The PDK used here is IHP SG13G2 with a modified .lib file: the timing, capacitance and power values were changed, while the .lef, .gds and wire RC files are unchanged. All results below are for the modified .lib, and differ from what the original PDK gives.

--- src/rtl/rv32i_types.sv ---
// Shared RV32I opcode/format types and the queued encode result.
package rv32i_types;

    typedef enum logic [6:0] {
        op_lui    = 7'b0110111,
        op_auipc  = 7'b0010111,
        op_jal    = 7'b1101111,
        op_jalr   = 7'b1100111,
        op_br     = 7'b1100011,
        op_load   = 7'b0000011,
        op_store  = 7'b0100011,
        op_imm    = 7'b0010011,
        op_reg    = 7'b0110011,
        op_csr    = 7'b1110011
    } rv32i_opcode;

    typedef enum logic [2:0] {
        fmt_r, fmt_i, fmt_s, fmt_b, fmt_u, fmt_j, fmt_bad
    } rv32i_format;

    typedef struct packed {
        logic [31:0] word;
        logic        err;
    } enc_entry_t;

    function automatic rv32i_format format_of(input logic [6:0] op);
        rv32i_format f;
        case (op)
            op_lui, op_auipc:                   f = fmt_u;
            op_jal:                             f = fmt_j;
            op_jalr, op_load, op_imm, op_csr:   f = fmt_i;
            op_br:                              f = fmt_b;
            op_store:                           f = fmt_s;
            op_reg:                             f = fmt_r;
            default:                            f = fmt_bad;
        endcase
        return f;
    endfunction

endpackage

--- src/rtl/instr_encoder_fifo.sv ---
// Two-entry ring buffer of encode results; head is presented from registers.
module instr_fifo
    import rv32i_types::*;
#(
    parameter int DEPTH = 2
) (
    input  logic       clk,
    input  logic       rst,
    input  logic       in_valid,
    output logic       in_ready,
    input  enc_entry_t in_data,
    output logic       out_valid,
    input  logic       out_ready,
    output enc_entry_t out_data
);

    localparam logic [1:0] FULL = 2'(DEPTH);

    enc_entry_t mem_q [2];
    enc_entry_t mem_d [2];
    logic       wr_ptr_q, wr_ptr_d;
    logic       rd_ptr_q, rd_ptr_d;
    logic [1:0] count_q, count_d;
    logic       push, pop;

    // Ready drops while reset is held so nothing is accepted into a flushing queue.
    assign in_ready  = (count_q < FULL) && !rst;
    assign out_valid = (count_q != 2'd0);
    assign out_data  = mem_q[rd_ptr_q];
    assign push      = in_valid && in_ready;
    assign pop       = out_valid && out_ready;

    always_comb begin
        mem_d = mem_q;
        if (push) begin
            mem_d[wr_ptr_q] = in_data;
        end
        wr_ptr_d = wr_ptr_q ^ push;
        rd_ptr_d = rd_ptr_q ^ pop;
        count_d  = count_q + {1'b0, push} - {1'b0, pop};
    end

    generate
        for (genvar gi = 0; gi < 2; gi++) begin : g_mem
            always_ff @(posedge clk or posedge rst) begin
                if (rst) begin
                    mem_q[gi] <= '0;
                end else begin
                    mem_q[gi] <= mem_d[gi];
                end
            end
        end
    endgenerate

    always_ff @(posedge clk or posedge rst) begin
        if (rst) begin
            wr_ptr_q <= 1'b0;
            rd_ptr_q <= 1'b0;
            count_q  <= 2'd0;
        end else begin
            wr_ptr_q <= wr_ptr_d;
            rd_ptr_q <= rd_ptr_d;
            count_q  <= count_d;
        end
    end

endmodule

--- src/rtl/instr_encoder.sv ---
// Builds RV32I instruction words from fields, flags unencodable immediates,
// queues results and keeps saturating encode/error counters.
module instr_encoder
    import rv32i_types::*;
#(
    parameter int DEPTH = 2,
    parameter int CNT_W = 16
) (
    input  logic             clk,
    input  logic             rst,
    input  logic             in_valid,
    output logic             in_ready,
    input  rv32i_opcode      opcode,
    input  logic [4:0]       rd,
    input  logic [4:0]       rs1,
    input  logic [4:0]       rs2,
    input  logic [2:0]       funct3,
    input  logic [6:0]       funct7,
    input  logic [31:0]      imm,
    output logic             out_valid,
    input  logic             out_ready,
    output logic [31:0]      out_word,
    output logic             out_err,
    output logic [CNT_W-1:0] enc_count,
    output logic [CNT_W-1:0] err_count
);

    logic [6:0]       op_bits;
    rv32i_format      fmt;
    logic             fit_12, fit_13, fit_21;
    enc_entry_t       enc, head;
    logic             accept;
    logic [CNT_W-1:0] enc_count_q, enc_count_d;
    logic [CNT_W-1:0] err_count_q, err_count_d;

    assign op_bits = opcode;
    assign fmt     = format_of(op_bits);
    // Sign-extension checks: upper bits must all match the sign bit of the field.
    assign fit_12  = (&imm[31:11]) || !(|imm[31:11]);
    assign fit_13  = (&imm[31:12]) || !(|imm[31:12]);
    assign fit_21  = (&imm[31:20]) || !(|imm[31:20]);

    always_comb begin
        enc.word = 32'h0;
        enc.err  = 1'b0;
        case (fmt)
            fmt_r: enc.word = {funct7, rs2, rs1, funct3, rd, op_bits};
            fmt_i: begin
                if (op_bits == op_imm && funct3[1:0] == 2'b01) begin
                    enc.word = {funct7, imm[4:0], rs1, funct3, rd, op_bits};
                    enc.err  = |imm[31:5];
                end else begin
                    enc.word = {imm[11:0], rs1, funct3, rd, op_bits};
                    enc.err  = !fit_12;
                end
            end
            fmt_s: begin
                enc.word = {imm[11:5], rs2, rs1, funct3, imm[4:0], op_bits};
                enc.err  = !fit_12;
            end
            fmt_b: begin
                enc.word = {imm[12], imm[10:5], rs2, rs1, funct3, imm[4:1], imm[11], op_bits};
                enc.err  = imm[0] || !fit_13;
            end
            fmt_u: begin
                enc.word = {imm[31:12], rd, op_bits};
                enc.err  = |imm[11:0];
            end
            fmt_j: begin
                enc.word = {imm[20], imm[10:1], imm[11], imm[19:12], rd, op_bits};
                enc.err  = imm[0] || !fit_21;
            end
            default: begin
                enc.word = 32'h0;
                enc.err  = 1'b1;
            end
        endcase
    end

    instr_fifo #(
        .DEPTH(DEPTH)
    ) u_fifo (
        .clk       (clk),
        .rst       (rst),
        .in_valid  (in_valid),
        .in_ready  (in_ready),
        .in_data   (enc),
        .out_valid (out_valid),
        .out_ready (out_ready),
        .out_data  (head)
    );

    assign out_word = head.word;
    assign out_err  = head.err;
    assign accept   = in_valid && in_ready;

    always_comb begin
        enc_count_d = enc_count_q;
        err_count_d = err_count_q;
        if (accept && !(&enc_count_q)) begin
            enc_count_d = enc_count_q + 1'b1;
        end
        if (accept && enc.err && !(&err_count_q)) begin
            err_count_d = err_count_q + 1'b1;
        end
    end

    always_ff @(posedge clk or posedge rst) begin
        if (rst) begin
            enc_count_q <= '0;
            err_count_q <= '0;
        end else begin
            enc_count_q <= enc_count_d;
            err_count_q <= err_count_d;
        end
    end

    assign enc_count = enc_count_q;
    assign err_count = err_count_q;

endmodule

--- config.mk ---
export PLATFORM = ihp-sg13g2
export DESIGN_NAME = instr_encoder
export DESIGN_NICKNAME = d
export VERILOG_FILES = /design/src/rtl/rv32i_types.sv /design/src/rtl/instr_encoder_fifo.sv /design/src/rtl/instr_encoder.sv
export SDC_FILE = /design/constraint.sdc
export NUM_CORES = 1
export LEC_CHECK = 0
export ABC_AREA = 1
export BUFFER_PORTS_ARGS = -buffer_cell sg13g2_buf_2
export CORE_MARGIN = 20
export CORE_UTILIZATION = 60
export DETAILED_ROUTE_END_ITERATION = 8
export LIB_FILES = /design/modified/sg13g2_stdcell_typ_1p20V_25C.lib
export PLACE_DENSITY = 0.87
export SLEW_MARGIN = 10
export SYNTH_ARGS = -nofsm -noshare
export SYNTH_HDL_FRONTEND = slang
export SYNTH_HIERARCHICAL = 1
export SYNTH_SLANG_ARGS = --single-unit
export TNS_END_PERCENT = 20
--- constraint.sdc ---
create_clock -name clk -period 3.5 [get_ports clk]
set_input_delay 0.175 -clock clk [delete_from_list [all_inputs] [get_ports clk]]
set_output_delay 0.175 -clock clk [all_outputs]
set_load 0.02 [all_outputs]
--- ihp-sg13g2_excerpts/config.mk ---
# From ihp-sg13g2/config.mk (excerpt)
# The design's config.mk overrides what is set with ?=.
export DONT_USE_CELLS += \
sg13g2_lgcp_1 \
sg13g2_sighold \
sg13g2_slgcp_1 \
sg13g2_dfrbp_2
export CORE_MARGIN ?= 17.5
export PLACE_DENSITY ?= 0.65
export MIN_ROUTING_LAYER    ?= Metal2
export MAX_ROUTING_LAYER    ?= Metal5
--- ihp-sg13g2_excerpts/tech.lef ---
# From ihp-sg13g2/lef/sg13g2_tech.lef (excerpt)
LAYER Metal1
  TYPE ROUTING ;
  DIRECTION HORIZONTAL ;
  PITCH 0.42 ;
  WIDTH 0.16 ;
END Metal1
LAYER Metal2
  TYPE ROUTING ;
  DIRECTION VERTICAL ;
  PITCH 0.48 ;
  WIDTH 0.20 ;
END Metal2
LAYER Metal3
  TYPE ROUTING ;
  DIRECTION HORIZONTAL ;
  PITCH 0.42 ;
  WIDTH 0.20 ;
END Metal3
LAYER Metal4
  TYPE ROUTING ;
  DIRECTION VERTICAL ;
  PITCH 0.48 ;
  WIDTH 0.20 ;
END Metal4
LAYER Metal5
  TYPE ROUTING ;
  DIRECTION HORIZONTAL ;
  PITCH 0.42 ;
  WIDTH 0.20 ;
END Metal5
# From ihp-sg13g2/lef/sg13g2_stdcell.lef (excerpt)
SITE CoreSite
  CLASS CORE ;
  SIZE 0.48 BY 3.78 ;
END CoreSite
--- ihp-sg13g2_excerpts/setRC.tcl ---
# From ihp-sg13g2/setRC.tcl (excerpt)
# Resistance in kohm and capacitance in pF, per um of wire. Final timing uses extracted values instead.
set_layer_rc -layer Metal2 -resistance 2.53519E-03 -capacitance 1.69121E-04
set_layer_rc -layer Metal3 -resistance 1.54329E-03 -capacitance 1.82832E-04
set_layer_rc -layer Metal4 -resistance 6.31424E-04 -capacitance 1.66454E-04
set_layer_rc -layer Metal5 -resistance 6.84051E-04 -capacitance 8.57431E-05
set_wire_rc -signal -resistance 2.07259E-03 -capacitance 1.73072E-04
set_wire_rc -clock -resistance 2.48603E-03 -capacitance 1.44812E-04
--- ihp-sg13g2_excerpts/modified/cells.lib ---
/* modified .lib (not the original values) */
/* An excerpt, not the whole library; the values are the modified ones that the flow read. It holds,
   for a selection of cell families, the type with the most instances after synthesis of the first
   run. It also covers part of the worst setup path after synthesis of the first run. Some of that
   path's arcs have their delay table, with only the index points near the path's slews and loads.
   The other tables are samples, cut to their first index points. Other cells, attributes and tables
   are omitted. */
/* /design/modified/sg13g2_stdcell_typ_1p20V_25C.lib (modified) */
library (sg13g2_stdcell_typ_1p20V_25C) {
  delay_model : table_lookup;
  capacitive_load_unit (1,pf);
  leakage_power_unit : "1pW";
  time_unit : "1ns";
  voltage_unit : "1V";
  input_threshold_pct_fall : 50;
  input_threshold_pct_rise : 50;
  nom_voltage : 1.2;
  output_threshold_pct_fall : 50;
  output_threshold_pct_rise : 50;
  slew_lower_threshold_pct_fall : 20;
  slew_lower_threshold_pct_rise : 20;
  slew_upper_threshold_pct_fall : 80;
  slew_upper_threshold_pct_rise : 80;
  power_lut_template (POWER_7x7ds1) {
    variable_1 : input_transition_time;
    variable_2 : total_output_net_capacitance;
  }
  lu_table_template (TIMING_DELAY_7x7ds1) {
    variable_1 : input_net_transition;
    variable_2 : total_output_net_capacitance;
  }
  power_lut_template (passive_POWER_7x1ds1) {
    variable_1 : input_transition_time;
  }
  cell (sg13g2_a221oi_1) {
    area : 14.5152;
    cell_leakage_power : 165.749;
    pin (Y) {
      direction : "output";
      function : "!((A1*A2)+(B1*B2)+C1)";
      timing () {
        related_pin : "A1";
        timing_sense : negative_unate;
        timing_type : combinational;
        cell_rise (TIMING_DELAY_7x7ds1) {
          index_1 ("0.0186, 0.0966");
          index_2 ("0.001, 0.0234, 0.039");
          values ( \
            "0.107858, 0.310424, 0.44937", \
            "0.136488, 0.341178, 0.48047" \
          );
        }
      }
    }
    pin (A1) {
      direction : "input";
      capacitance : 0.0024919;
    }
    pin (A2) {
      direction : "input";
      capacitance : 0.00252207;
    }
    pin (B1) {
      direction : "input";
      capacitance : 0.00245661;
    }
    pin (B2) {
      direction : "input";
      capacitance : 0.0025373;
    }
    pin (C1) {
      direction : "input";
      capacitance : 0.00239896;
    }
  }
  cell (sg13g2_buf_8) {
    area : 23.5872;
    cell_leakage_power : 782.74;
    pin (X) {
      direction : "output";
      function : "A";
      timing () {
        related_pin : "A";
        timing_sense : positive_unate;
        timing_type : combinational;
        cell_rise (TIMING_DELAY_7x7ds1) {
          index_1 ("0.0186, 0.0966");
          index_2 ("0.001, 0.1872, 0.312");
          values ( \
            "0.0871578, 0.200789, 0.269222", \
            "0.146138, 0.261604, 0.329804" \
          );
        }
      }
    }
    pin (A) {
      direction : "input";
      capacitance : 0.00753789;
    }
  }
  cell (sg13g2_dfrbpq_1) {
    area : 48.9888;
    cell_leakage_power : 862.772;
    pin (Q) {
      direction : "output";
      function : "IQ";
      timing () {
        related_pin : "CLK";
        timing_sense : non_unate;
        timing_type : rising_edge;
        cell_rise (TIMING_DELAY_7x7ds1) {
          index_1 ("0.0186, 0.0966, 0.174");
          index_2 ("0.001, 0.0234, 0.039, 0.0648");
          values ( \
            "0.135991, 0.192754, 0.230439, 0.292966", \
            "0.168678, 0.225941, 0.263727, 0.325942", \
            "0.19101, 0.248168, 0.285944, 0.34815" \
          );
        }
      }
    }
    pin (CLK) {
      direction : "input";
      capacitance : 0.00288047;
      internal_power () {
        rise_power (passive_POWER_7x1ds1) {
          index_1 ("0.0186, 0.0966, 0.174");
          values ( \
            "0.0079537, 0.00767556, 0.00769457" \
          );
        }
      }
    }
    pin (D) {
      direction : "input";
      capacitance : 0.0014764;
    }
    pin (RESET_B) {
      direction : "input";
      capacitance : 0.00529013;
    }
    ff (IQ,IQN) {
      clear : "RESET_B'";
      clocked_on : "CLK";
      next_state : "D";
    }
  }
  cell (sg13g2_inv_1) {
    area : 5.4432;
    cell_leakage_power : 68.6735;
    pin (Y) {
      direction : "output";
      function : "!(A)";
      timing () {
        related_pin : "A";
        timing_sense : negative_unate;
        timing_type : combinational;
        cell_rise (TIMING_DELAY_7x7ds1) {
          index_1 ("0.0186, 0.0966");
          index_2 ("0.001, 0.0234");
          values ( \
            "0.0234438, 0.0967825", \
            "0.0454101, 0.145212" \
          );
        }
      }
    }
    pin (A) {
      direction : "input";
      capacitance : 0.00318287;
    }
  }
  cell (sg13g2_mux2_1) {
    area : 18.144;
    cell_leakage_power : 290.68;
    pin (X) {
      direction : "output";
      function : "(!S*A0)+(S*A1)";
      timing () {
        related_pin : "A0";
        timing_sense : positive_unate;
        timing_type : combinational;
        cell_rise (TIMING_DELAY_7x7ds1) {
          index_1 ("0.0186, 0.0966");
          index_2 ("0.001, 0.0234, 0.039");
          values ( \
            "0.0972031, 0.184091, 0.238706", \
            "0.140898, 0.228195, 0.282929" \
          );
        }
      }
      internal_power () {
        related_pin : "S";
        rise_power (POWER_7x7ds1) {
          index_1 ("0.0186, 0.0966");
          index_2 ("0.001, 0.0234, 0.039");
          values ( \
            "0.00780602, 0.00813334, 0.00815699", \
            "0.00772747, 0.00803819, 0.00808841" \
          );
        }
      }
    }
    pin (A0) {
      direction : "input";
      capacitance : 0.00261372;
    }
    pin (A1) {
      direction : "input";
      capacitance : 0.00271153;
    }
    pin (S) {
      direction : "input";
      capacitance : 0.00474729;
    }
  }
  cell (sg13g2_nand2_1) {
    area : 7.2576;
    cell_leakage_power : 100.745;
    pin (Y) {
      direction : "output";
      function : "!(A*B)";
      timing () {
        related_pin : "A";
        timing_sense : negative_unate;
        timing_type : combinational;
        cell_rise (TIMING_DELAY_7x7ds1) {
          index_1 ("0.0186, 0.0966, 0.174");
          index_2 ("0.001, 0.0234");
          values ( \
            "0.0186288, 0.0712254", \
            "0.0358386, 0.106201", \
            "0.044427, 0.133913" \
          );
        }
      }
      internal_power () {
        related_pin : "B";
        rise_power (POWER_7x7ds1) {
          index_1 ("0.0186, 0.0966");
          index_2 ("0.001, 0.0234");
          values ( \
            "0.00201406, 0.00216639", \
            "0.00185655, 0.00202584" \
          );
        }
      }
    }
    pin (A) {
      direction : "input";
      capacitance : 0.0024819;
    }
    pin (B) {
      direction : "input";
      capacitance : 0.00256118;
    }
  }
  cell (sg13g2_nand2_2) {
    area : 10.8864;
    pin (Y) {
      direction : "output";
      function : "!(A*B)";
      timing () {
        related_pin : "A";
        timing_sense : negative_unate;
        timing_type : combinational;
        cell_rise (TIMING_DELAY_7x7ds1) {
          index_1 ("0.0966, 0.174, 0.3294");
          index_2 ("0.001, 0.0468, 0.078");
          values ( \
            "0.031957, 0.106069, 0.142869", \
            "0.0392975, 0.13363, 0.174785", \
            "0.0480978, 0.176586, 0.228429" \
          );
        }
        cell_fall (TIMING_DELAY_7x7ds1) {
          index_1 ("0.0186, 0.0966, 0.174");
          index_2 ("0.001, 0.0468");
          values ( \
            "0.0227624, 0.105359", \
            "0.0399046, 0.139306", \
            "0.0495767, 0.168791" \
          );
        }
      }
    }
    pin (A) {
      direction : "input";
      capacitance : 0.00480879;
    }
    pin (B) {
      direction : "input";
      capacitance : 0.00491329;
    }
  }
  cell (sg13g2_nor2_1) {
    area : 7.2576;
    cell_leakage_power : 93.7036;
    pin (Y) {
      direction : "output";
      function : "!(A+B)";
    }
    pin (A) {
      direction : "input";
      capacitance : 0.00279743;
    }
    pin (B) {
      direction : "input";
      capacitance : 0.00268554;
    }
  }
  cell (sg13g2_nor2b_2) {
    area : 12.7008;
    pin (Y) {
      direction : "output";
      function : "!(A+!B_N)";
      timing () {
        related_pin : "B_N";
        timing_sense : positive_unate;
        timing_type : combinational;
        cell_rise (TIMING_DELAY_7x7ds1) {
          index_1 ("0.0186, 0.0966, 0.174");
          index_2 ("0.001, 0.0468");
          values ( \
            "0.0848419, 0.231101", \
            "0.125911, 0.272297", \
            "0.153176, 0.300419" \
          );
        }
      }
    }
    pin (A) {
      direction : "input";
      capacitance : 0.00521792;
    }
    pin (B_N) {
      direction : "input";
      capacitance : 0.00246603;
    }
  }
  cell (sg13g2_o21ai_1) {
    area : 9.072;
    cell_leakage_power : 116.509;
    pin (Y) {
      direction : "output";
      function : "!((A1+A2)*B1)";
      timing () {
        related_pin : "A1";
        timing_sense : negative_unate;
        timing_type : combinational;
        cell_rise (TIMING_DELAY_7x7ds1) {
          index_1 ("0.0186, 0.0966, 0.174");
          index_2 ("0.001, 0.0234, 0.039");
          values ( \
            "0.0962518, 0.322023, 0.476617", \
            "0.137302, 0.368686, 0.523688", \
            "0.163993, 0.408622, 0.564191" \
          );
        }
      }
    }
    pin (A1) {
      direction : "input";
      capacitance : 0.00340527;
    }
    pin (A2) {
      direction : "input";
      capacitance : 0.00337401;
    }
    pin (B1) {
      direction : "input";
      capacitance : 0.00324173;
    }
  }
  cell (sg13g2_or2_1) {
    area : 9.072;
    cell_leakage_power : 95.3628;
    pin (X) {
      direction : "output";
      function : "(A+B)";
      timing () {
        related_pin : "A";
        timing_sense : positive_unate;
        timing_type : combinational;
        cell_rise (TIMING_DELAY_7x7ds1) {
          index_1 ("0.0186, 0.0966");
          index_2 ("0.001, 0.0234, 0.039");
          values ( \
            "0.0484754, 0.105213, 0.142566", \
            "0.0804361, 0.137624, 0.175022" \
          );
        }
      }
    }
    pin (A) {
      direction : "input";
      capacitance : 0.00241938;
    }
    pin (B) {
      direction : "input";
      capacitance : 0.00225118;
    }
  }
  cell (sg13g2_xnor2_1) {
    area : 14.5152;
    cell_leakage_power : 161.657;
    pin (Y) {
      direction : "output";
      function : "!(A^B)";
      timing () {
        related_pin : "A";
        timing_sense : non_unate;
        timing_type : combinational;
        cell_rise (TIMING_DELAY_7x7ds1) {
          index_1 ("0.0186, 0.0966");
          index_2 ("0.001, 0.0234");
          values ( \
            "0.0484125, 0.165909", \
            "0.0729246, 0.194539" \
          );
        }
      }
    }
    pin (A) {
      direction : "input";
      capacitance : 0.00567801;
    }
    pin (B) {
      direction : "input";
      capacitance : 0.00513919;
    }
  }
}
# results with the modified .lib
* Use of the excerpt's cells after synthesis of the first run *
cells by type
  cell type         number  total area (um2)
  nand2_1           364     2,641.8
  dfrbpq_1          102     4,996.9
  inv_1             38      206.8
  mux2_1            33      598.8
  nor2_1            26      188.7
  xnor2_1           18      261.3
  o21ai_1           16      145.2
  buf_8             15      353.8
  nand2_2           10      108.9
  nor2b_2           6       76.2
  or2_1             2       18.1
  a221oi_1          1       14.5
  other types (17)  124     1,380.8
  total             755     10,991.6

* Slew, load and delay along the worst setup path after synthesis of the first run *
No wires, ideal clock.

launch
  path kind = flip-flop to flip-flop
  clock arrival at the launching flip-flop = 0.0000 ns

arcs
  cell type  arc     edge in and out  slew at the input (ns)  fanout  output load (pF)  cell delay (ns)
  dfrbpq_1   CLK->Q  rise->rise       0.0000                  4       0.0309            0.2029
  nor2b_2    B_N->Y  rise->rise       0.1158                  2       0.0102            0.1620
  nand2_2    A->Y    rise->fall       0.0699                  2       0.0102            0.0528
  nor2b_2    A->Y    fall->rise       0.0438                  3       0.0103            0.0712
  nand3_1    A->Y    rise->fall       0.0692                  2       0.0102            0.0979
  nor2b_2    A->Y    fall->rise       0.0954                  4       0.0128            0.0970
  nand4_1    A->Y    rise->fall       0.0887                  2       0.0102            0.1286
  nor2b_2    A->Y    fall->rise       0.1279                  3       0.0103            0.0950
  nand4_1    A->Y    rise->fall       0.0837                  3       0.0103            0.1277
  nand2_2    A->Y    fall->rise       0.1279                  6       0.0236            0.0756
  buf_8      A->X    rise->rise       0.0621                  10      0.0252            0.1349
  nand2_1    A->Y    rise->fall       0.0436                  1       0.0024            0.0360
  nand2_1    A->Y    fall->rise       0.0333                  1       0.0015            0.0230

at the end point
  arrival time = 1.3047 ns
  data required time = 3.3992 ns
  setup slack = 2.0945 ns

# results with the modified .lib
==> results.md, run 1 <==
* Status: finished with violations
* Count leader, synth: nand2_1
* Peak VDD IR at 9.77 mV
* Vias in the first global route at 5601
* Violated checks: fanout limit
* CTS resizes at 0
* I/O Buffers at 134
* DRT Wirelength at 25000 µm
* Leakage power figure at 491 nW
* # IOs at 135
* Final Hold Fails at 0
* Worst-Skew Late Latency at 0.53 ns
* Vias at 5798
* RSZ-0062 raised after global routing: false
* DRT antenna net count at 0
* Die Wd at 175 µm
* Ant. Diodes at 0
* Tcrit/Tclk final at 67.6%
* Placed cell area at 12000 µm²
* Skew final at 0.00883 ns
* DRC viols at 0
* Worst slew pin tran at 0.386 ns
* CP arrival at 2.80 ns
* Drt pass-1 iters at 5
* Critical Path RT at 3.93 ns
* Clk slew on worst S/H paths at 0.06 ns
* Setup Fix Bufs, Post-CTS at 0
* Crit path buffers/inverters at 4
* Fin cells at 992
* DR iter-0 viols at 318
* Setup TNS at 0 ns
* Max-fanout violation count at 1
* First-pass GRT wire length at 38500 µm
* Initial antenna violation count at 0
* Crit start category: input pin
* Syn_nets at 823
* CTS Buf Count at 17
* Worst setup EP type: flop
* Mapped Avg Cell Area at 14.6 µm²
* Largest net degree at the start of global routing at 17
* Mapped Cells at 755
* # setup viols final at 0
* Critical path class: input pin to flop
* Crit-path slowest cell: dlygate4sd3_1
* Power, Total at 0.00277 W
* Final setup margin at 1.13 ns
* Clk sinks at 102
* DIE HEIGHT at 175 µm
* Tapcells at 0
* Cell area after synthesis at 11000 µm²
* Syn-to-layout area delta at 20.7%
* Pwr dens at 209 nW/µm²
* WL/cell at 25.2 µm
* Final nets at 1052
* Post-synthesis sequential area ratio at 45.5%
* Root buf cell: buf_4
* Core area at 17800 µm²
* Clock tree buffer depth at 2
* Yosys reg bits at 102
* Number of H-tree levels at 4
* Ranking of synthesized cells by area: dfrbpq_1 45%, nand2_1 24%, mux2_1 5.4%
* CTS tree: done
* F_max at 423 MHz
* Ratio of cells with drive above 1 in the final layout at 17.6%
* Crit path max fanout at 8
* Routability Congestion at 0.604
* Placed cell count at 913
* Relative slew slack at 84.6%
* Final Cell Area at 13300 µm²
* Vias per cell at 5.84
* Pre-CTS WS at 1.58 ns
* Die area at 30700 µm²
* Hold Buf Count CTS at 52
* Synth Warn # at 4
* Critical path's top delay family: buffers and inverters
* Hold Crit Class: input pin to flop
* Grt ovf at 0
* Synth Flop Type: dfrbpq_1
* Max-cap violation count at 0
* Detailed Place HPWL at 18000 µm
* Core Rows at 35
* Crit-path cells: dlygate4sd3_1 > buf_2 > nor2_1 > nand3_1 > or2_1 > nand2_2 > nor2_2 > buf_1 > o21ai_1 > dlygate4sd3_1 > nand2_1 > nand2_1
* Starting Density at 61.6%
* Post-synth cell types at 29
* Period minus WS final at 2.37 ns
* Most frequent cells after synthesis: 364 x nand2_1, 102 x dfrbpq_1, 60 x nand3_1
* CP max stage delay at 0.70 ns
* Fin. max-slew vios at 0
* Area share of the largest cell type after synthesis at 45.5%
* All-Layer GR Usage at 10.9%
* Synth area leader: dfrbpq_1
[metrics by stage]
stage	hold slack, ns	util, %
after detailed placement	0.235	67.1
after global placement	0.234	67.1
after global routing	0.00487	74.4
final	0.0225	74.4
after floorplan	0.226	-
after CTS	0.00294	74.4
[layout by cell type (no fill, tap or decap)]
cell,instances
nor2_1,26
a21o_1,1
buf_1,50
nand4_1,9
nor4_1,1
a221oi_1,1
nand2_2,10
nor2b_2,6
xor2_1,10
nand3_1,60
nor2_2,3
or2_1,2
nor2b_1,8
a21oi_1,1
nand2_1,364
o21ai_1,16
nand2b_1,11
nor3_1,4
buf_2,134
dlygate4sd3_1,52
buf_8,16
xnor2_1,18
inv_4,1
inv_8,2
dfrbpq_1,102
mux2_1,33
nor3_2,2
inv_1,48
buf_4,1
[registers in the layout, indices dropped and copies added, names as in the netlist]
register and cells:
u_fifo/mem_q 66, enc_count 16, err_count 16, u_fifo/count_q 2
u_fifo/rd_ptr_q 1, u_fifo/wr_ptr_q 1
[cell families after synthesis]
family	after synthesis	share of synthesized area (%)
simple gates	506	36.0
flops	102	45.5
buf+inv	67	7.71
mux	33	5.45
xor+xnor	28	3.70
compound gates	19	1.65
[worst paths after layout]
kind / start / to / slack (ns) / depth (start not counted)
max: opcode[6] / u_fifo/mem_q[48]$_DFFE_PP0P_ / 1.13 / 12
min: opcode[4] / u_fifo/mem_q[38]$_DFFE_PP0P_ / 0.02 / 5
min reg2reg: u_fifo/mem_q[3]$_DFFE_PP0P_ / u_fifo/mem_q[3]$_DFFE_PP0P_ / 0.25 / 2
max in group asynchronous: rst / u_fifo/mem_q[55]$_DFFE_PP0P_ / 1.64 / 6
min in group asynchronous: rst / u_fifo/mem_q[17]$_DFFE_PP0P_ / 0.65 / 3
max reg2reg: enc_count[0]$_DFFE_PP0P_ / enc_count[13]$_DFFE_PP0P_ / 1.55 / 15
[report_power, final]
part	internal (W)	switching [W]
logic	0.000326	0.000362
registers	0.00129	0.0000861
clock network	0.000406	0.000301
[per-layer routing]
| metal | routed length (µm) | part of all wire, % | global-route usage [%] | vias up |
|---|---|---|---|---|
| Metal5 | 0 | 0 | 0 | - |
| Metal4 | 1430 | 5.7 | 0.486 | 0 |
| Metal3 | 10300 | 41 | 15.6 | 236 |
| Metal2 | 13400 | 53 | 29.3 | 2634 |
| Metal1 | - | - | - | 2928 |
[worst reg2reg max path, stage by stage (launching register included)]
cell	delay, ns
dfrbpq_1	0.22
nand2_2	0.06
nor2b_2	0.08
nand2_2	0.06
nor2b_2	0.08
nand3_1	0.11
nor2b_2	0.11
nand4_1	0.15
nor2b_2	0.12
nand4_1	0.19
nand2_2	0.07
buf_1	0.18
buf_1	0.27
inv_1	0.09
nand2_1	0.04
nand2_1	0.03
[layout make-up]
| type | instances | area (µm²) |
|---|---|---|
| Clock inverter | 10 | 54.4 |
| Inverter | 41 | 254 |
| Timing Repair Buffer | 236 | 2430 |
| Clock buffer | 17 | 392 |
| Fill cell | 814 | 4570 |
| Sequential cell | 102 | 5000 |
| Multi-Input combinational cell | 586 | 5150 |
Power figures use the tool's default switching activity.
==> run 2: changes to the inputs <==
CORE_UTILIZATION = 51   (was 60)
PLACE_DENSITY = 0.79   (was 0.87)
clock period = 1.9 ns   (was 3.5 ns; I/O delays follow)
# results with the modified .lib
==> run 2 against run 1 <==
Count of clock-buffer cells in the layout unchanged; sequential power increased by 85%; total power up 110%; global-route usage fell by 1.7 points; the run ends with hold timing, fanout limit unresolved; routed wire length is 4.7% lower; final area increased by 3.6%; flip-flop and latch count is the same.
==> results.md, run 2 (same netlist as run 1, synthesis figures left out) <==
* Relative slew slack at 84.7%
* Routability Congestion at 0.598
* Root buf cell: buf_8
* Largest net degree at the start of global routing at 17
* All-Layer GR Usage at 9.25%
* Max-fanout violation count at 1
* RSZ-0062 raised after global routing: false
* CP arrival at 2.16 ns
* WL/cell at 23.9 µm
* Crit path max fanout at 8
* Die area at 34900 µm²
* Tapcells at 0
* Core area at 21000 µm²
* Grt ovf at 0
* Status: finished with violations
* Starting Density at 52.3%
* Hold Crit Class: input pin to flop
* F_max at 555 MHz
* Setup Fix Bufs, Post-CTS at 0
* Critical R2R Launch: enc_count[2]$_DFFE_PP0P_
* CTS tree: done
* Final nets at 1057
* DIE HEIGHT at 187 µm
* Max reg flops at 66
* Vias at 5568
* Core Rows at 38
* Detailed Place HPWL at 17900 µm
* Period minus WS final at 1.80 ns
* Critical Path Source: opcode[2]
* Final Hold Fails at 2
* Max-cap violation count at 0
* Drt pass-1 iters at 5
* First-pass GRT wire length at 36700 µm
* Die Wd at 187 µm
* Leakage power figure at 735 nW
* Leading cell type in the layout, fill and taps excluded: nand2_1
* Violated checks: hold timing, fanout limit
* # setup viols final at 0
* Finished Core Util at 65.4%
* Critical path class: input pin to flop
* Skew final at 0.00769 ns
* DRT Wirelength at 23900 µm
* Crit-path slowest cell: dlygate4sd3_1
* Fin. max-slew vios at 0
* I/O Buffers at 134
* Crit path buffers/inverters at 4
* Ratio of cells with drive above 1 in the final layout at 18.6%
* Vias per cell at 5.58
* Hold slack at -0.0326 ns
* Pwr dens at 429 nW/µm²
* Reg2Reg Setup Slack at 0.22 ns
* CTS Buf Count at 17
* Setup TNS at 0 ns
* Crit start category: input pin
* DRT antenna net count at 0
* Worst setup EP type: flop
* Ant. Diodes at 0
* Worst slew pin tran at 0.383 ns
* DRC viols at 0
* Peak VDD IR at 12.6 mV
* Stages on the worst setup path at 10
* Syn-to-layout area delta at 25.1%
* Pre-CTS WS at 0.257 ns
* Clock tree buffer depth at 2
* Final setup margin at 0.0977 ns
* Tcrit/Tclk final at 94.9%
* Clk sinks at 102
* Vias in the first global route at 5623
* Initial antenna violation count at 0
* Most frequent cells in the layout: 363 x nand2_1, 140 x buf_2, 102 x dfrbpq_1
* Number of H-tree levels at 4
* DR iter-0 viols at 258
* Crit-path cells: buf_2 > dlygate4sd3_1 > nand3_1 > nand2_2 > nor2_2 > buf_4 > o21ai_1 > nand2_1 > nand2_1 > dlygate4sd3_1
* R2r worst-path depth at 12
* Crit path capture: u_fifo/mem_q[47]$_DFFE_PP0P_
* Critical Path RT at 2.26 ns
* Top reg by flops: u_fifo/mem_q
* Worst-Skew Late Latency at 0.47 ns
* # IOs at 135
* Reg-to-reg endpoint: enc_count[10]$_DFFE_PP0P_
* CP max stage delay at 0.61 ns
* Critical path's top delay family: buffers and inverters
* Clk slew on worst S/H paths at 0.05 ns
[run 2: cell count changes in the layout (fill, tap and decap cells not counted), sizes merged]
cell / delta
buf: +2
dlygate4sd2: +1
dlygate4sd3: +2
[run 2: through the flow]
step | power [W] | instance area [µm²] | instances
after floorplan | 0.00346 | 11000 | 755
after global placement | 0.00375 | 12000 | 915
after detailed placement | 0.00377 | 12000 | 915
after CTS | 0.00593 | 13800 | 998
after global routing | 0.00616 | 13700 | 997
final | 0.00589 | 13700 | 997
[run 2: final cells by class]
cell class	instances	area (µm²)
fillers	1026	7280
clock inverters	10	54.4
multi-input cells	586	5150
flip-flops and latches	102	5000
clock buffers	17	749
repair buffers	241	2540
inverters	41	254
[run 2: worst min path at each step]
stage,cells after the start,to,start,slack (ns)
after detailed placement,2,u_fifo/mem_q[59]$_DFFE_PP0P_,u_fifo/mem_q[59]$_DFFE_PP0P_,0.24
final,5,u_fifo/mem_q[53]$_DFFE_PP0P_,rs1[4],-0.03
after global routing,5,u_fifo/mem_q[53]$_DFFE_PP0P_,rs1[4],0.03
after CTS,6,u_fifo/mem_q[38]$_DFFE_PP0P_,opcode[3],0.003
after floorplan,2,u_fifo/rd_ptr_q$_DFF_PP0_,out_ready,0.21
after global placement,2,u_fifo/mem_q[31]$_DFFE_PP0P_,u_fifo/mem_q[31]$_DFFE_PP0P_,0.23
[run 2: power by group]
group          switching (W)  internal [W]
Clock               0.000623       0.00146
Combinational       0.000643      0.000611
Sequential          0.000164       0.00239
[run 2: repair_timing]
action | in CTS | in global routing
endpoints found under the hold margin | 61 | 0
resized for setup | 0 | 4
endpoints found under the setup margin | 0 | 10
hold buffers | 56 | 0
[run 2: metal layers]
| metal | track usage, % | up-vias | wire length (µm) |
|---|---|---|---|
| Metal1 | - | 2941 | - |
| Metal2 | 22.5 | 2497 | 12200 |
| Metal3 | 15.2 | 128 | 11000 |
| Metal4 | 0.104 | 2 | 677 |
| Metal5 | 0 | - | 7 |
[run 2: tightest hold or removal path, cell delays in order]
cell     delay (ns)
buf_2          0.09
inv_1          0.04
o21ai_1        0.11
nand2_1        0.05
nand2_1        0.03
==> run 3: changes to the inputs <==
clock period = 1.55 ns   (was 1.9 ns; I/O delays follow)
# results with the modified .lib
==> run 3 against run 2 <==
Utilization up 1.9 points; the run still ends with hold timing, fanout limit unresolved; sequential power increased by 22%; clock skew rose by 0.00076 ns; sequential share of layout area decreased by 1.0 points; first-iteration DRC count increased by 21%; hold slack improved by 0.027 ns; largest power group unchanged; non-clock buffer count rose by 34; via count increased by 4.1%; routed wire length grew 4.5%.
==> results.md, run 3 (same netlist as run 1, synthesis figures left out) <==
* Starting Density at 52.3%
* DR iter-0 viols at 312
* Max reg flops at 66
* Most frequent cells in the layout: 362 x nand2_1, 147 x buf_2, 100 x dfrbpq_1
* Setup TNS at 0 ns
* Reg-to-reg endpoint: enc_count[0]$_DFFE_PP0P_
* Final setup margin at 0.0131 ns
* Leakage power figure at 698 nW
* Placed cell count at 937
* DRC viols at 0
* Die area at 34900 µm²
* Critical path class: input pin to flop
* Reg2Reg Setup Slack at 0.11 ns
* Clk slew on worst S/H paths at 0.05 ns
* Leading cell type in the layout, fill and taps excluded: nand2_1
* Final Hold Fails at 1
* Drt pass-1 iters at 4
* Clk sinks at 102
* DIE HEIGHT at 187 µm
* CTS tree: done
* All-Layer GR Usage at 9.62%
* Pre-CTS WS at 0.0699 ns
* Period minus WS final at 1.54 ns
* Routability Congestion at 0.597
* Ant. Diodes at 0
* Tcrit/Tclk final at 99.2%
* RSZ-0062 raised after global routing: true
* Hold Crit Class: input pin to flop
* CTS Buf Count at 17
* I/O Buffers at 134
* # IOs at 135
* Syn-to-layout area delta at 28.7%
* Vias in the first global route at 5815
* Hold slack at -0.00521 ns
* F_max at 651 MHz
* Crit path max fanout at 8
* Crit path capture: err_count[9]$_DFFE_PP0P_
* Critical R2R Launch: enc_count[1]$_DFFE_PP0P_
* Worst setup EP type: flop
* Top reg by flops: u_fifo/mem_q
* Skew final at 0.00845 ns
* Max-fanout violation count at 1
* DRT Wirelength at 24900 µm
* Number of H-tree levels at 4
* Initial antenna violation count at 0
* Number of fill cells at 1024
* Register area at 5000 µm²
* WL/cell at 24.2 µm
* Crit start category: input pin
* R2r worst-path depth at 12
* First-pass GRT wire length at 38200 µm
* Power, Total at 0.00737 W
* Tapcells at 0
* Violated checks: hold timing, fanout limit
* Core Rows at 38
* Critical Path Source: imm[18]
* Detailed Place HPWL at 17900 µm
* Vias at 5798
* CP arrival at 1.91 ns
* Relative slew slack at 85.7%
* Grt ovf at 0
* Max-cap violation count at 0
* Clock tree buffer depth at 2
* Final Cell Area at 14100 µm²
* Worst slew pin tran at 0.359 ns
* Peak VDD IR at 10.8 mV
* Status: finished with violations
* Ratio of cells with drive above 1 in the final layout at 20.0%
* Placed cell area at 12300 µm²
* Worst-Skew Late Latency at 0.47 ns
* Multi-input gate area at 5170 µm²
* Critical Path RT at 1.92 ns
* Pwr dens at 521 nW/µm²
* Largest net degree at the start of global routing at 17
* Fin. max-slew vios at 0
* Root buf cell: buf_8
* Final nets at 1091
* Fin cells at 1031
* Die Wd at 187 µm
* # setup viols final at 0
* DRT antenna net count at 0
* Vias per cell at 5.62
* Core area at 21000 µm²
==> run 3: worst max-delay path: stages <==
cell	delay, ns
dlygate4sd3_1	0.59
buf_2	0.17
nor2_1	0.14
nand2_2	0.07
nor2_1	0.09
nand2b_1	0.08
nand2_1	0.04
nand2_1	0.03
nand2b_1	0.04
nand2_1	0.03
nand2_1	0.04
nor2_2	0.09
nor2_2	0.09
nand2_2	0.08
buf_8	0.16
nand2_1	0.04
nand2_1	0.03
==> run 3: area by class of cell <==
cell class / count / area share, %
flip-flops and latches: 102 / 35.4
clock buffers: 17 / 5.30
inverters: 41 / 1.81
multi-input cells: 586 / 36.5
clock inverters: 10 / 0.385
repair buffers: 275 / 20.6
==> run 3: what timing repair did <==
item / in CTS / in global routing
hold buffers: 58 / 0
hold endpoints to repair: 66 / 0
resized for setup: 3 / 19
pin swaps: 0 / 1
setup endpoints to repair: 19 / 61
setup buffers: 3 / 7
==> run 3: power by group <==
part           internal (W)  switching [W]  total, W
logic              0.000849       0.000847   0.00170
registers           0.00293       0.000169   0.00310
clock network       0.00179       0.000782   0.00258
total               0.00557        0.00180   0.00737
==> run 3: stage by stage <==
step                util (%)  hold WS (ns)
floorplan                  -         0.195
global placement        58.5         0.234
detailed placement      58.5         0.235
CTS                     67.0      0.000139
global route            67.3        0.0391
finish                  67.3      -0.00521
==> run 3: worst min-delay path by stage <==
stage                                    to  slack, ns  cells past startpoint                          from
2_1_floorplan     u_fifo/rd_ptr_q$_DFF_PP0_       0.19                      2                     out_ready
3_3_place_gp    u_fifo/mem_q[5]$_DFFE_PP0P_       0.23                      2   u_fifo/mem_q[5]$_DFFE_PP0P_
3_5_place_dp   u_fifo/mem_q[49]$_DFFE_PP0P_       0.24                      2  u_fifo/mem_q[49]$_DFFE_PP0P_
4_1_cts         u_fifo/mem_q[5]$_DFFE_PP0P_     0.0001                      5                     opcode[5]
5_1_grt        u_fifo/mem_q[20]$_DFFE_PP0P_       0.04                      5                        rs1[4]
6_report       u_fifo/mem_q[20]$_DFFE_PP0P_     -0.005                      5                        rs1[4]
==> run 3: metal layers <==
metal	vias to the layer above	wire length, µm	GRT usage, %
Metal3	173	11100	15.2
Metal2	2617	12900	24.2
Metal1	3008	-	-
Metal4	0	925	0.0782
Metal5	-	0	0
